==> src/rtl/legv8_multicycle_control.sv <==
// Multi-cycle LEGv8 sequencer: fetch/decode/execute FSM driving datapath control fields,
// with memory-wait handshake, watchdog bus-error halt and retired-instruction counter.
module legv8_multicycle_control #(
   parameter int unsigned WAIT_LIMIT = 15
) (
   input  logic        clk_i,
   input  logic        rst_ni,
   input  logic [31:0] instruction_i,
   input  logic [4:0]  status_i,
   input  logic        mem_ready_i,
   output logic        ir_load_o,
   output logic        pc_inc_o,
   output logic        pc_load_o,
   output logic [3:0]  alu_op_o,
   output logic        alu_b_sel_o,
   output logic [4:0]  reg_a_o,
   output logic [4:0]  reg_b_o,
   output logic [4:0]  reg_w_o,
   output logic        reg_write_o,
   output logic        data_sel_o,
   output logic        mem_read_o,
   output logic        mem_write_o,
   output logic        addr_sel_o,
   output logic [1:0]  size_o,
   output logic [63:0] constant_o,
   output logic [2:0]  state_o,
   output logic        halt_o,
   output logic        bus_error_o,
   output logic [15:0] retired_o
);

   localparam int unsigned WD_W = (WAIT_LIMIT < 2) ? 1 : $clog2(WAIT_LIMIT + 1);
   localparam logic [WD_W-1:0] WD_LAST = WD_W'(WAIT_LIMIT - 1);

   localparam logic [3:0] ALU_AND  = 4'b0000;
   localparam logic [3:0] ALU_ORR  = 4'b0001;
   localparam logic [3:0] ALU_ADD  = 4'b0010;
   localparam logic [3:0] ALU_SUB  = 4'b0110;
   localparam logic [3:0] ALU_PASS = 4'b0111;

   typedef enum logic [2:0] {
      S_FETCH  = 3'd0,
      S_DECODE = 3'd1,
      S_EXEC   = 3'd2,
      S_MEM    = 3'd3,
      S_HALT   = 3'd4
   } state_e;

   typedef enum logic [3:0] {
      OP_ADD, OP_SUB, OP_AND, OP_ORR, OP_ADDI, OP_SUBI,
      OP_LDUR, OP_STUR, OP_CBZ, OP_B, OP_ILL
   } op_e;

   state_e           state_q, state_d;
   logic [WD_W-1:0]  wd_q, wd_d;
   logic [15:0]      retired_q, retired_d;
   logic             bus_error_q, bus_error_d;

   op_e              op;
   logic [4:0]       f_rd, f_rn, f_rm;
   logic             ir_load_s, pc_inc_s, pc_load_s, reg_write_s, mem_read_s, mem_write_s;
   logic             unused_status;

   assign f_rd = instruction_i[4:0];
   assign f_rn = instruction_i[9:5];
   assign f_rm = instruction_i[20:16];
   assign unused_status = ^status_i[4:1];

   always_comb begin
      op = OP_ILL;
      if (instruction_i[31:21] == 11'b10001011000)      op = OP_ADD;
      else if (instruction_i[31:21] == 11'b11001011000) op = OP_SUB;
      else if (instruction_i[31:21] == 11'b10001010000) op = OP_AND;
      else if (instruction_i[31:21] == 11'b10101010000) op = OP_ORR;
      else if (instruction_i[31:21] == 11'b11111000010) op = OP_LDUR;
      else if (instruction_i[31:21] == 11'b11111000000) op = OP_STUR;
      else if (instruction_i[31:22] == 10'b1001000100)  op = OP_ADDI;
      else if (instruction_i[31:22] == 10'b1101000100)  op = OP_SUBI;
      else if (instruction_i[31:24] == 8'b10110100)     op = OP_CBZ;
      else if (instruction_i[31:26] == 6'b000101)       op = OP_B;
   end

   always_comb begin
      constant_o = '0;
      unique case (op)
         OP_ADDI, OP_SUBI: constant_o = {52'b0, instruction_i[21:10]};
         OP_LDUR, OP_STUR: constant_o = {{55{instruction_i[20]}}, instruction_i[20:12]};
         OP_B:             constant_o = {{36{instruction_i[25]}}, instruction_i[25:0], 2'b00};
         OP_CBZ:           constant_o = {{43{instruction_i[23]}}, instruction_i[23:5], 2'b00};
         default:          constant_o = '0;
      endcase
   end

   always_comb begin
      state_d      = state_q;
      wd_d         = wd_q;
      bus_error_d  = bus_error_q;
      ir_load_s    = 1'b0;
      pc_inc_s     = 1'b0;
      pc_load_s    = 1'b0;
      reg_write_s  = 1'b0;
      mem_read_s   = 1'b0;
      mem_write_s  = 1'b0;
      alu_op_o     = ALU_AND;
      alu_b_sel_o  = 1'b0;
      reg_a_o      = '0;
      reg_b_o      = '0;
      reg_w_o      = '0;
      data_sel_o   = 1'b0;
      addr_sel_o   = 1'b0;

      unique case (state_q)
         S_FETCH: begin
            mem_read_s = 1'b1;
            if (mem_ready_i) begin
               ir_load_s = 1'b1;
               state_d   = S_DECODE;
            end else if (wd_q == WD_LAST) begin
               bus_error_d = 1'b1;
               state_d     = S_HALT;
            end else begin
               wd_d = wd_q + WD_W'(1);
            end
         end
         S_DECODE: begin
            if (op == OP_ILL)                          state_d = S_HALT;
            else if (op == OP_LDUR || op == OP_STUR)   state_d = S_MEM;
            else                                       state_d = S_EXEC;
         end
         S_EXEC: begin
            state_d = S_FETCH;
            unique case (op)
               OP_ADD, OP_SUB, OP_AND, OP_ORR, OP_ADDI, OP_SUBI: begin
                  reg_a_o     = f_rn;
                  reg_b_o     = f_rm;
                  reg_w_o     = f_rd;
                  alu_b_sel_o = (op == OP_ADDI || op == OP_SUBI);
                  reg_write_s = 1'b1;
                  pc_inc_s    = 1'b1;
                  unique case (op)
                     OP_ADD, OP_ADDI: alu_op_o = ALU_ADD;
                     OP_SUB, OP_SUBI: alu_op_o = ALU_SUB;
                     OP_ORR:          alu_op_o = ALU_ORR;
                     default:         alu_op_o = ALU_AND;
                  endcase
               end
               OP_B: pc_load_s = 1'b1;
               OP_CBZ: begin
                  // Branch decision uses the unregistered Z so the test and redirect share one cycle.
                  reg_b_o   = f_rd;
                  alu_op_o  = ALU_PASS;
                  pc_load_s = status_i[0];
                  pc_inc_s  = ~status_i[0];
               end
               default: ;
            endcase
         end
         S_MEM: begin
            reg_a_o     = f_rn;
            alu_b_sel_o = 1'b1;
            alu_op_o    = ALU_ADD;
            addr_sel_o  = 1'b1;
            if (op == OP_STUR) begin
               reg_b_o     = f_rd;
               mem_write_s = 1'b1;
            end else begin
               mem_read_s = 1'b1;
            end
            if (mem_ready_i) begin
               pc_inc_s = 1'b1;
               state_d  = S_FETCH;
               if (op != OP_STUR) begin
                  reg_write_s = 1'b1;
                  reg_w_o     = f_rd;
                  data_sel_o  = 1'b1;
               end
            end else if (wd_q == WD_LAST) begin
               bus_error_d = 1'b1;
               state_d     = S_HALT;
            end else begin
               wd_d = wd_q + WD_W'(1);
            end
         end
         S_HALT: ;
         default: state_d = S_FETCH;
      endcase

      if (state_d != state_q) wd_d = '0;
   end

   assign retired_d = retired_q + {15'b0, pc_inc_s | pc_load_s};

   always_ff @(posedge clk_i or negedge rst_ni) begin
      if (!rst_ni) begin
         state_q     <= S_FETCH;
         wd_q        <= '0;
         retired_q   <= '0;
         bus_error_q <= 1'b0;
      end else begin
         state_q     <= state_d;
         wd_q        <= wd_d;
         retired_q   <= retired_d;
         bus_error_q <= bus_error_d;
      end
   end

   // Strobes are gated by reset directly so an access is abandoned the moment reset asserts.
   assign ir_load_o   = rst_ni & ir_load_s;
   assign pc_inc_o    = rst_ni & pc_inc_s;
   assign pc_load_o   = rst_ni & pc_load_s;
   assign reg_write_o = rst_ni & reg_write_s;
   assign mem_read_o  = rst_ni & mem_read_s;
   assign mem_write_o = rst_ni & mem_write_s;

   assign size_o      = 2'b11;
   assign state_o     = state_q;
   assign halt_o      = (state_q == S_HALT);
   assign bus_error_o = bus_error_q;
   assign retired_o   = retired_q;

endmodule
==> config.mk <==
export PLATFORM = ihp-sg13g2
export DESIGN_NAME = legv8_multicycle_control
export DESIGN_NICKNAME = d
export VERILOG_FILES = /design/src/rtl/legv8_multicycle_control.sv
export SDC_FILE = /design/constraint.sdc
export NUM_CORES = 1
export LEC_CHECK = 0
export ABC_AREA = 1
export BUFFER_PORTS_ARGS = -buffer_cell sg13g2_buf_2
export CAP_MARGIN = 30
export CORE_UTILIZATION = 45
export CTS_CLUSTER_DIAMETER = 30
export DETAILED_ROUTE_END_ITERATION = 16
export PLACE_DENSITY = 0.82
export SLEW_MARGIN = 20
export SYNTH_ARGS = -nofsm -noshare
export SYNTH_HDL_FRONTEND = slang
export SYNTH_SLANG_ARGS = --single-unit
==> constraint.sdc <==
create_clock -name clk_i -period 5.7 [get_ports clk_i]
set_input_delay 0.285 -clock clk_i [delete_from_list [all_inputs] [get_ports clk_i]]
set_output_delay 0.285 -clock clk_i [all_outputs]
set_load 0.05 [all_outputs]
==> results of run 1 <==
==> state kept, by name (all words and copies together), names as in the netlist <==
name / flops
retired_o: 16
wd_q: 4
state_o: 3
bus_error_o: 1
==> worst max-delay path: stages <==
cell	delay [ps]
buf_2	80
nand2_1	90
inv_1	80
nand3_1	80
nor4_1	390
a22oi_1	400
o21ai_1	130
buf_1	160
buf_1	160
buf_1	160
buf_1	170
buf_1	170
buf_2	180
==> placed cells by master (no fill, tap or decap), drive strengths merged, types with 15 or more instances in the layout <==
cell type / n
o21ai: 27
nand3: 19
dfrbpq: 24
nor3: 15
nor2: 29
buf: 168
inv: 45
nand2: 48
nor2b: 19
a22oi: 24
==> kinds of logic (layout without fill, tap and decap cells) <==
family	Yosys count	after routing	share of synthesized area
AOI/OAI and AO/OA	65	65	0.167
xor gates and xnor gates	10	10	0.0377
buffers and inverters	90	213	0.157
DFF	24	24	0.306
other	2	3	0.00377
and+or+nand+nor	144	144	0.329
==> through the flow <==
step / instance area (um^2) / power, mW / std cells / setup WS [ps]
final: 5050 / 0.424 / 459 / 2870
after detailed placement: 4980 / 0.363 / 454 / 2860
after global routing: 5050 / 0.442 / 459 / 2530
after CTS: 5050 / 0.427 / 459 / 2890
after global placement: 4980 / 0.360 / 454 / 3000
after floorplan: 3850 / 0.324 / 336 / 3180
==> cell type report <==
class	count	area, um^2	area share
multi-input combinational	219	2050	0.406
timing repair buffer	163	1450	0.287
sequential	24	1180	0.233
inverter	45	278	0.0550
clock buffer	5	72.6	0.0144
tie	3	21.8	0.00431
==> worst paths after layout <==
check                      cells past startpoint         startpoint             end
hold reg to reg                                1        bus_error_o     bus_error_o
min in group asynchronous                      1             rst_ni    retired_o[9]
hold / removal                                 1        bus_error_o     bus_error_o
setup reg to reg                              15         state_o[1]   retired_o[15]
max in group asynchronous                      3             rst_ni     bus_error_o
setup / recovery                              13  instruction_i[31]  constant_o[39]
==> power by group through the flow <==
stage | Sequential, mW | Clock, mW | Combinational, mW
finish | 0.253 | 0.0642 | 0.107
global route | 0.254 | 0.0716 | 0.117
CTS | 0.253 | 0.0666 | 0.108
detailed placement | 0.256 | 0 | 0.108
global placement | 0.255 | 0 | 0.105
floorplan | 0.264 | 0 | 0.0592
==> metal layers <==
layer	GRT usage	up-vias	wire length, um
Metal1	-	1333	-
Metal3	0.140	89	5060
Metal2	0.234	1186	5650
Metal4	0.00736	3	685
Metal5	0	-	13
==> results.sh, run 1 <==
export IMPL_ys_types=27
export IMPL_cts_buffer_depth=2
export IMPL_drcViolationCount=0
export IMPL_drive_gt1_frac=0.388
export IMPL_synth_largest_type_area_fraction=0.306
export IMPL_synth_cells=335
export IMPL_fmax_mhz=354
export IMPL_dr_pass1_iters=4
export IMPL_hold_viol_final=0
export IMPL_postCtsSetupRepairBufs=0
export IMPL_fin_crit_ps=2830
export IMPL_maxCapViolCount=0
export IMPL_area_growth_pct=31.3
export IMPL_utilization=0.604
export IMPL_r2r_setup_slack_ps=3220
export IMPL_drv_fanout=0
export IMPL_insertion_delay_ps=180
export IMPL_antennaDiodeCount=0
export IMPL_whs_ps=291
export IMPL_numCtsBuffers=5
export IMPL_arrival_ps=2540
export IMPL_drtAntennaViolNets=0
export IMPL_numClockSinks=24
export IMPL_fin_crit_sh=0.496
export IMPL_dieArea_mm2=0.0162
export IMPL_crit_required_ps=5410
export IMPL_grt_total_usage=0.0925
export IMPL_synth_seq_cells=24
export IMPL_sw_frac_of_total=0.271
export IMPL_port_buffer_count=147
export IMPL_cts_root_buf="buf_4"
export IMPL_synth_warnings=1
export IMPL_crit_path_end_kind="primary output"
export IMPL_power_density_mw_per_mm2=84.0
export IMPL_netlist_area_mm2=0.00385
export IMPL_initial_utilization=0.460
export IMPL_vias=2611
export IMPL_critPathKind="input pin to primary output"
export IMPL_cts_resized=0
export IMPL_rsz0062_at_grt="false"
export IMPL_grt_max_degree=9
export IMPL_fp_coreArea_mm2=0.00836
export IMPL_setup_viol=0
export IMPL_path_max_fanout=8
export IMPL_vdd_drop_max_mv=0.894
export IMPL_die_y_um=127
export IMPL_p_leak_nw=236
export IMPL_cp_start_kind="input pin"
export IMPL_synth_largest_area_cell="dfrbpq_1"
export IMPL_wire_per_inst_um=24.9
export IMPL_p_clk_frac=0.151
export IMPL_antenna_found_initial=0
export IMPL_yosys_top_cells_count="45 x buf_1, 39 x inv_1, 38 x nand2_1"
export IMPL_synth_most_common_cell="buf_1"
export IMPL_globalplace_congestion=0.570
export IMPL_htree_levels=2
export IMPL_cts_hold_repair_buffers=0
export IMPL_fillerInstances=492
export IMPL_drt_wl_total_um=11400
export IMPL_slew_viol_final=0
export IMPL_drtIter0Drc=197
export IMPL_synth_ff_type="dfrbpq_1"
export IMPL_synth_avg_cell_area_um2=11.5
export IMPL_rows=24
export IMPL_clkTransAtPathRegs_ps=40
export IMPL_max_slew_margin=0.800
export IMPL_synth_seq_area_share=0.306
export IMPL_nets=501
export IMPL_internal_power_mw=0.309
export IMPL_cts_tree="built"
export IMPL_switchingPower_mw=0.115
export IMPL_die_x_um=127
export IMPL_finClkSkew_ps=5.53
export IMPL_status="finished, final reports clean"
export IMPL_seq_power_share=0.596
export IMPL_gr_total_overflow=0
export IMPL_via_per_inst=5.69
export IMPL_finalSetupTns_ps=0
export IMPL_taps=0
export IMPL_hold_class="register to register"
export IMPL_dp_hpwl_um=9900
export IMPL_grt_pass1_vias=2627
export IMPL_synthTopCellsByArea="dfrbpq_1 31%, buf_1 8.5%, nand2_1 7.2%"
export IMPL_ioPinCount=155
export IMPL_worst_pin_slew_ps=502
export IMPL_comb_power_share=0.253
export IMPL_grt_pass1_wl_um=17200
Power figures use the tool's default switching activity.
==> inputs of run 2 (changes only) <==
- CORE_UTILIZATION: 45 -> 41
- PLACE_DENSITY: 0.82 -> 0.78
- clock period: 5.7 -> 2.5 ns (I/O delays scaled with it)
==> run 2 against run 1 <==
Compared with the run above:
- setup slack worse by 2600 ps
- combinational power is 130% higher
- critical path depth is 2 higher
- final area is 1.7% higher
- sequential power is 130% higher
- utilization is 4.1 points lower
- non-clock buffer count is 11 higher
- cell count is 2.4% higher
- clock power is 130% higher
- critical path type is now register to register
- critical endpoint is now retired_o[15]
- largest power group unchanged
==> results.sh, run 2 (synthesized netlist as in run 1, its figures left out) <==
export IMPL_status="finished, final reports clean"
export IMPL_multi_input_area_mm2=0.00206
export IMPL_die_x_um=132
export IMPL_ff_latch_area_mm2=0.00118
export IMPL_cts_tree="built"
export IMPL_p_clk_frac=0.153
export IMPL_r2r_setup_slack_ps=300
export IMPL_fmax_mhz=455
export IMPL_wire_per_inst_um=24.5
export IMPL_drive_gt1_frac=0.383
export IMPL_power_density_mw_per_mm2=189
export IMPL_fillerInstances=546
export IMPL_fin_crit_ps=2200
export IMPL_drt_wl_total_um=11500
export IMPL_worst_pin_slew_ps=415
export IMPL_initial_utilization=0.422
export IMPL_via_per_inst=5.54
export IMPL_nets=512
export IMPL_numCtsBuffers=5
export IMPL_fp_coreArea_mm2=0.00912
export IMPL_cts_hold_repair_buffers=0
export IMPL_final_cell_mix="147 x buf_2, 38 x inv_1, 38 x nand2_1, 27 x o21ai_1, 27 x buf_1"
export IMPL_maxCapViolCount=0
export IMPL_vdd_drop_max_mv=2.24
export IMPL_rsz0062_at_grt="false"
export IMPL_numClockSinks=24
export IMPL_largest_register_ffs=16
export IMPL_comb_power_share=0.254
export IMPL_crit_path_end_kind="register"
export IMPL_utilization=0.563
export IMPL_r2r_start="state_o[2]"
export IMPL_max_slew_margin=0.834
export IMPL_slew_viol_final=0
export IMPL_grt_pass1_wl_um=17100
export IMPL_design_area_mm2=0.00513
export IMPL_globalplace_congestion=0.550
export IMPL_gr_total_overflow=0
export IMPL_switchingPower_mw=0.266
export IMPL_internal_power_mw=0.705
export IMPL_area_growth_pct=33.5
export IMPL_rows=25
export IMPL_dieArea_mm2=0.0174
export IMPL_drv_fanout=0
export IMPL_die_y_um=132
export IMPL_arrival_ps=2270
export IMPL_drtIter0Drc=159
export IMPL_reg2reg_depth=15
export IMPL_insertion_delay_ps=190
export IMPL_grt_max_degree=9
export IMPL_seq_power_share=0.593
export IMPL_final_common_cell="buf_2"
export IMPL_hold_viol_final=0
export IMPL_crit_required_ps=2570
export IMPL_dr_pass1_iters=4
export IMPL_drtAntennaViolNets=0
export IMPL_port_buffer_count=147
export IMPL_p_leak_nw=278
export IMPL_cp_start_kind="register"
export IMPL_critPathKind="register to register"
export IMPL_r2r_end="retired_o[15]"
export IMPL_vias=2604
export IMPL_hold_class="input pin to async pin"
export IMPL_dp_hpwl_um=9970
export IMPL_grt_total_usage=0.0868
export IMPL_cts_root_buf="buf_4"
export IMPL_ioPinCount=155
export IMPL_antennaDiodeCount=0
export IMPL_finClkSkew_ps=2.29
export IMPL_taps=0
export IMPL_htree_levels=2
export IMPL_path_max_fanout=4
export IMPL_cts_buffer_depth=2
export IMPL_fin_crit_sh=0.879
export IMPL_place_area_mm2=0.00502
export IMPL_drcViolationCount=0
export IMPL_finalSetupTns_ps=0
export IMPL_sw_frac_of_total=0.274
export IMPL_grt_pass1_vias=2497
export IMPL_clkTransAtPathRegs_ps=40
export IMPL_setup_viol=0
export IMPL_antenna_found_initial=0
-- run 2: cell types whose count changed in the layout (fill, tap and decap cells not counted) --
cell,before,now
nor2_2,7,8
nor2_1,22,21
inv_2,2,3
inv_1,39,38
buf_1,16,27
-- run 2: worst max-delay path by stage --
stage	from	end	slack, ps	cells past startpoint
floorplan	state_o[1]	retired_o[15]	180	15
global placement	instruction_i[27]	retired_o[15]	260	16
global route	state_o[2]	retired_o[15]	30	15
finish	state_o[2]	retired_o[15]	300	15
detailed placement	instruction_i[27]	retired_o[15]	190	16
CTS	state_o[2]	retired_o[15]	270	15
-- run 2: area by class of cell --
type	instances	area share
repair buffers	174	0.298
multi-input cells	219	0.400
tie cells	3	0.00424
inverters	45	0.0544
clock buffers	5	0.0141
flip-flops and latches	24	0.229
-- run 2: routing by layer --
| layer | wire length [um] | vias to the layer above | global-route usage |
|---|---|---|---|
| Metal4 | 335 | 0 | 0 |
| Metal5 | 0 | - | 0 |
| Metal3 | 5140 | 87 | 0.135 |
| Metal1 | - | 1352 | - |
| Metal2 | 6070 | 1165 | 0.224 |
-- run 2: stage by stage --
step	hold WS (ps)	setup WS [ps]	power [mW]	instances
floorplan	222	178	0.738	336
global placement	273	258	0.823	459
detailed placement	274	188	0.828	459
CTS	155	269	0.975	464
global route	159	34.8	1.01	470
finish	157	303	0.971	470
-- run 2: worst max-delay path, stage by stage (launching register included) --
cell and delay (ps):
dfrbpq_1 210, inv_1 70, nand2_2 80, nor2_2 110
inv_2 70, nor3_1 110, nor2_1 70, nand3_1 100
nand4_1 210, nor3_2 170, nand4_1 180, nor3_2 190
nand3_1 200, nor3_2 160, nand3_1 90, nand2_1 50
-- run 2: timing repair --
item / 4_1_cts / 5_1_grt
resized for setup: 0 / 1
setup endpoints to repair: 0 / 2
setup buffers: 0 / 6
-- run 2: power groups by stage --
stage | sequential [mW] | clock, mW | combinational, mW
floorplan | 0.603 | 0 | 0.135
global placement | 0.581 | 0 | 0.242
detailed placement | 0.582 | 0 | 0.245
CTS | 0.576 | 0.154 | 0.246
global route | 0.578 | 0.164 | 0.267
finish | 0.576 | 0.148 | 0.246
==> inputs of run 3 (changes only) <==
- CORE_UTILIZATION: 41 -> 25
- PLACE_DENSITY: 0.78 -> unset
==> run 3 against run 2 <==
Compared with the run above:
- setup slack better by 29 ps
- combinational power about the same
- global-route usage down 2.3 points
- largest cell class unchanged
- largest power group unchanged
==> results.sh, run 3 (synthesized netlist as in run 1, its figures left out) <==
export IMPL_status="finished, final reports clean"
export IMPL_sw_frac_of_total=0.277
export IMPL_setup_viol=0
export IMPL_slowest_stage="dfrbpq_1"
export IMPL_taps=0
export IMPL_cp_cell_sequence="inv_1, nand2_2, nor2_2, inv_1, nor3_1, nor2_1, nand3_1, nand4_1, nor3_2, nand4_1, nor3_2, nand3_1, buf_4, nor3_2, nand3_1, nand2_1"
export IMPL_drive_gt1_frac=0.386
export IMPL_largest_register_ffs=16
export IMPL_fin_crit_sh=0.867
export IMPL_htree_levels=2
export IMPL_gr_total_overflow=0
export IMPL_switchingPower_mw=0.271
export IMPL_comb_power_share=0.253
export IMPL_cts_buffer_depth=2
export IMPL_finalNonFillerCells=466
export IMPL_crit_required_ps=2570
export IMPL_grt_total_usage=0.0636
export IMPL_finalSetupTns_ps=0
export IMPL_power_density_mw_per_mm2=191
export IMPL_slowest_delay_ps=210
export IMPL_grt_pass1_wl_um=18400
export IMPL_port_buffer_count=147
export IMPL_vias=2598
export IMPL_dp_cells=459
export IMPL_numCtsBuffers=5
export IMPL_path_delay_family="simple AND/OR/NAND/NOR gates"
export IMPL_finClkSkew_ps=3.48
export IMPL_fmax_mhz=461
export IMPL_final_common_cell="buf_2"
export IMPL_crit_path_end_kind="register"
export IMPL_vdd_drop_max_mv=1.55
export IMPL_via_per_inst=5.58
export IMPL_cts_root_buf="buf_4"
export IMPL_design_area_mm2=0.00511
export IMPL_p_leak_nw=628
export IMPL_globalplace_congestion=0.558
export IMPL_initial_utilization=0.258
export IMPL_maxCapViolCount=0
export IMPL_critPathKind="register to register"
export IMPL_drtAntennaViolNets=0
export IMPL_final_cell_mix="147 x buf_2, 39 x inv_1, 38 x nand2_1, 27 x o21ai_1"
export IMPL_grt_pass1_vias=2557
export IMPL_p_clk_frac=0.157
export IMPL_multi_input_area_mm2=0.00206
export IMPL_hold_viol_final=0
export IMPL_place_area_mm2=0.00502
export IMPL_ff_latch_area_mm2=0.00118
export IMPL_dp_hpwl_um=10900
export IMPL_drtIter0Drc=165
export IMPL_fp_coreArea_mm2=0.0149
export IMPL_wire_per_inst_um=26.8
export IMPL_grt_max_degree=9
export IMPL_area_growth_pct=32.9
export IMPL_p_total_mw=0.976
export IMPL_cts_resized=0
export IMPL_dr_pass1_iters=4
export IMPL_ioPinCount=155
export IMPL_worst_pin_slew_ps=467
export IMPL_die_y_um=159
export IMPL_insertion_delay_ps=190
export IMPL_rsz0062_at_grt="false"
export IMPL_die_x_um=159
export IMPL_slew_viol_final=0
export IMPL_whs_ps=163
export IMPL_critical_path_buf_inv_count=3
export IMPL_nets=508
export IMPL_arrival_ps=2240
export IMPL_hold_class="input pin to async pin"
export IMPL_clkTransAtPathRegs_ps=50
export IMPL_cp_start_kind="register"
export IMPL_path_max_fanout=4
export IMPL_drt_wl_total_um=12500
export IMPL_cts_tree="built"
export IMPL_dieArea_mm2=0.0253
export IMPL_seq_power_share=0.590
export IMPL_numClockSinks=24
export IMPL_antennaDiodeCount=0
export IMPL_rows=32
export IMPL_fin_crit_ps=2170
export IMPL_drv_fanout=0
export IMPL_max_slew_margin=0.814
export IMPL_antenna_found_initial=0
export IMPL_internal_power_mw=0.704
export IMPL_drcViolationCount=0
export IMPL_fillerInstances=1073
==> run 3: changes by cell type in the layout (fill, tap and decap cells not counted), sizes merged <==
cell	previous run	this run
buf	179	175
==> run 3: worst register-to-register path, stage by stage, from the launching register on <==
cell,delay [ps]
dfrbpq_1,210
inv_1,60
nand2_2,80
nor2_2,110
inv_1,90
nor3_1,110
nor2_1,70
nand3_1,110
nand4_1,190
nor3_2,170
nand4_1,190
nor3_2,170
nand3_1,130
buf_4,100
nor3_2,110
nand3_1,100
nand2_1,50
==> run 3: metrics by stage <==
step,utilization,worst slack [ps]
2_1_floorplan,-,178
3_3_place_gp,0.336,220
3_5_place_dp,0.336,118
4_1_cts,0.341,198
5_1_grt,0.343,16.5
6_report,0.343,331
==> run 3: final timing paths <==
| kind | start | end | slack [ps] | cells past startpoint |
|---|---|---|---|---|
| worst max-delay path | state_o[2] | retired_o[15] | 330 | 16 |
| worst min-delay path | rst_ni | retired_o[8] | 160 | 1 |
| worst max register to register | state_o[2] | retired_o[15] | 330 | 16 |
| worst min register to register | bus_error_o | bus_error_o | 290 | 1 |
| max in group asynchronous | rst_ni | wd_q[3] | 1790 | 3 |
| min in group clk_i | mem_ready_i | state_o[1] | 170 | 3 |
==> run 3: what timing repair did <==
item,in CTS,in global routing
hold buffers,0,0
setup buffers,0,2
setup endpoints to repair,0,3
==> run 3: area by class of cell <==
cell class                      count  share of cell area
Multi-Input combinational cell    219               0.402
Timing Repair Buffer              170               0.295
Sequential cell                    24               0.230
Inverter                           45              0.0543
Clock buffer                        5              0.0142
Tie cell                            3             0.00426
==> run 3: power groups by stage <==
| stage | clock, mW | sequential, mW | combinational, mW |
|---|---|---|---|
| after CTS | 0.157 | 0.576 | 0.248 |
| after floorplan | 0 | 0.603 | 0.135 |
| after global routing | 0.173 | 0.578 | 0.271 |
| after detailed placement | 0 | 0.582 | 0.248 |
| final | 0.154 | 0.576 | 0.246 |
| after global placement | 0 | 0.581 | 0.245 |
==> run 3: layer usage <==
metal,track usage,wire (um),part of all wire,vias up
Metal1,-,-,-,1344
Metal4,0,398,0.032,0
Metal5,0,0,0,-
Metal3,0.0902,4980,0.40,65
Metal2,0.175,7100,0.57,1189
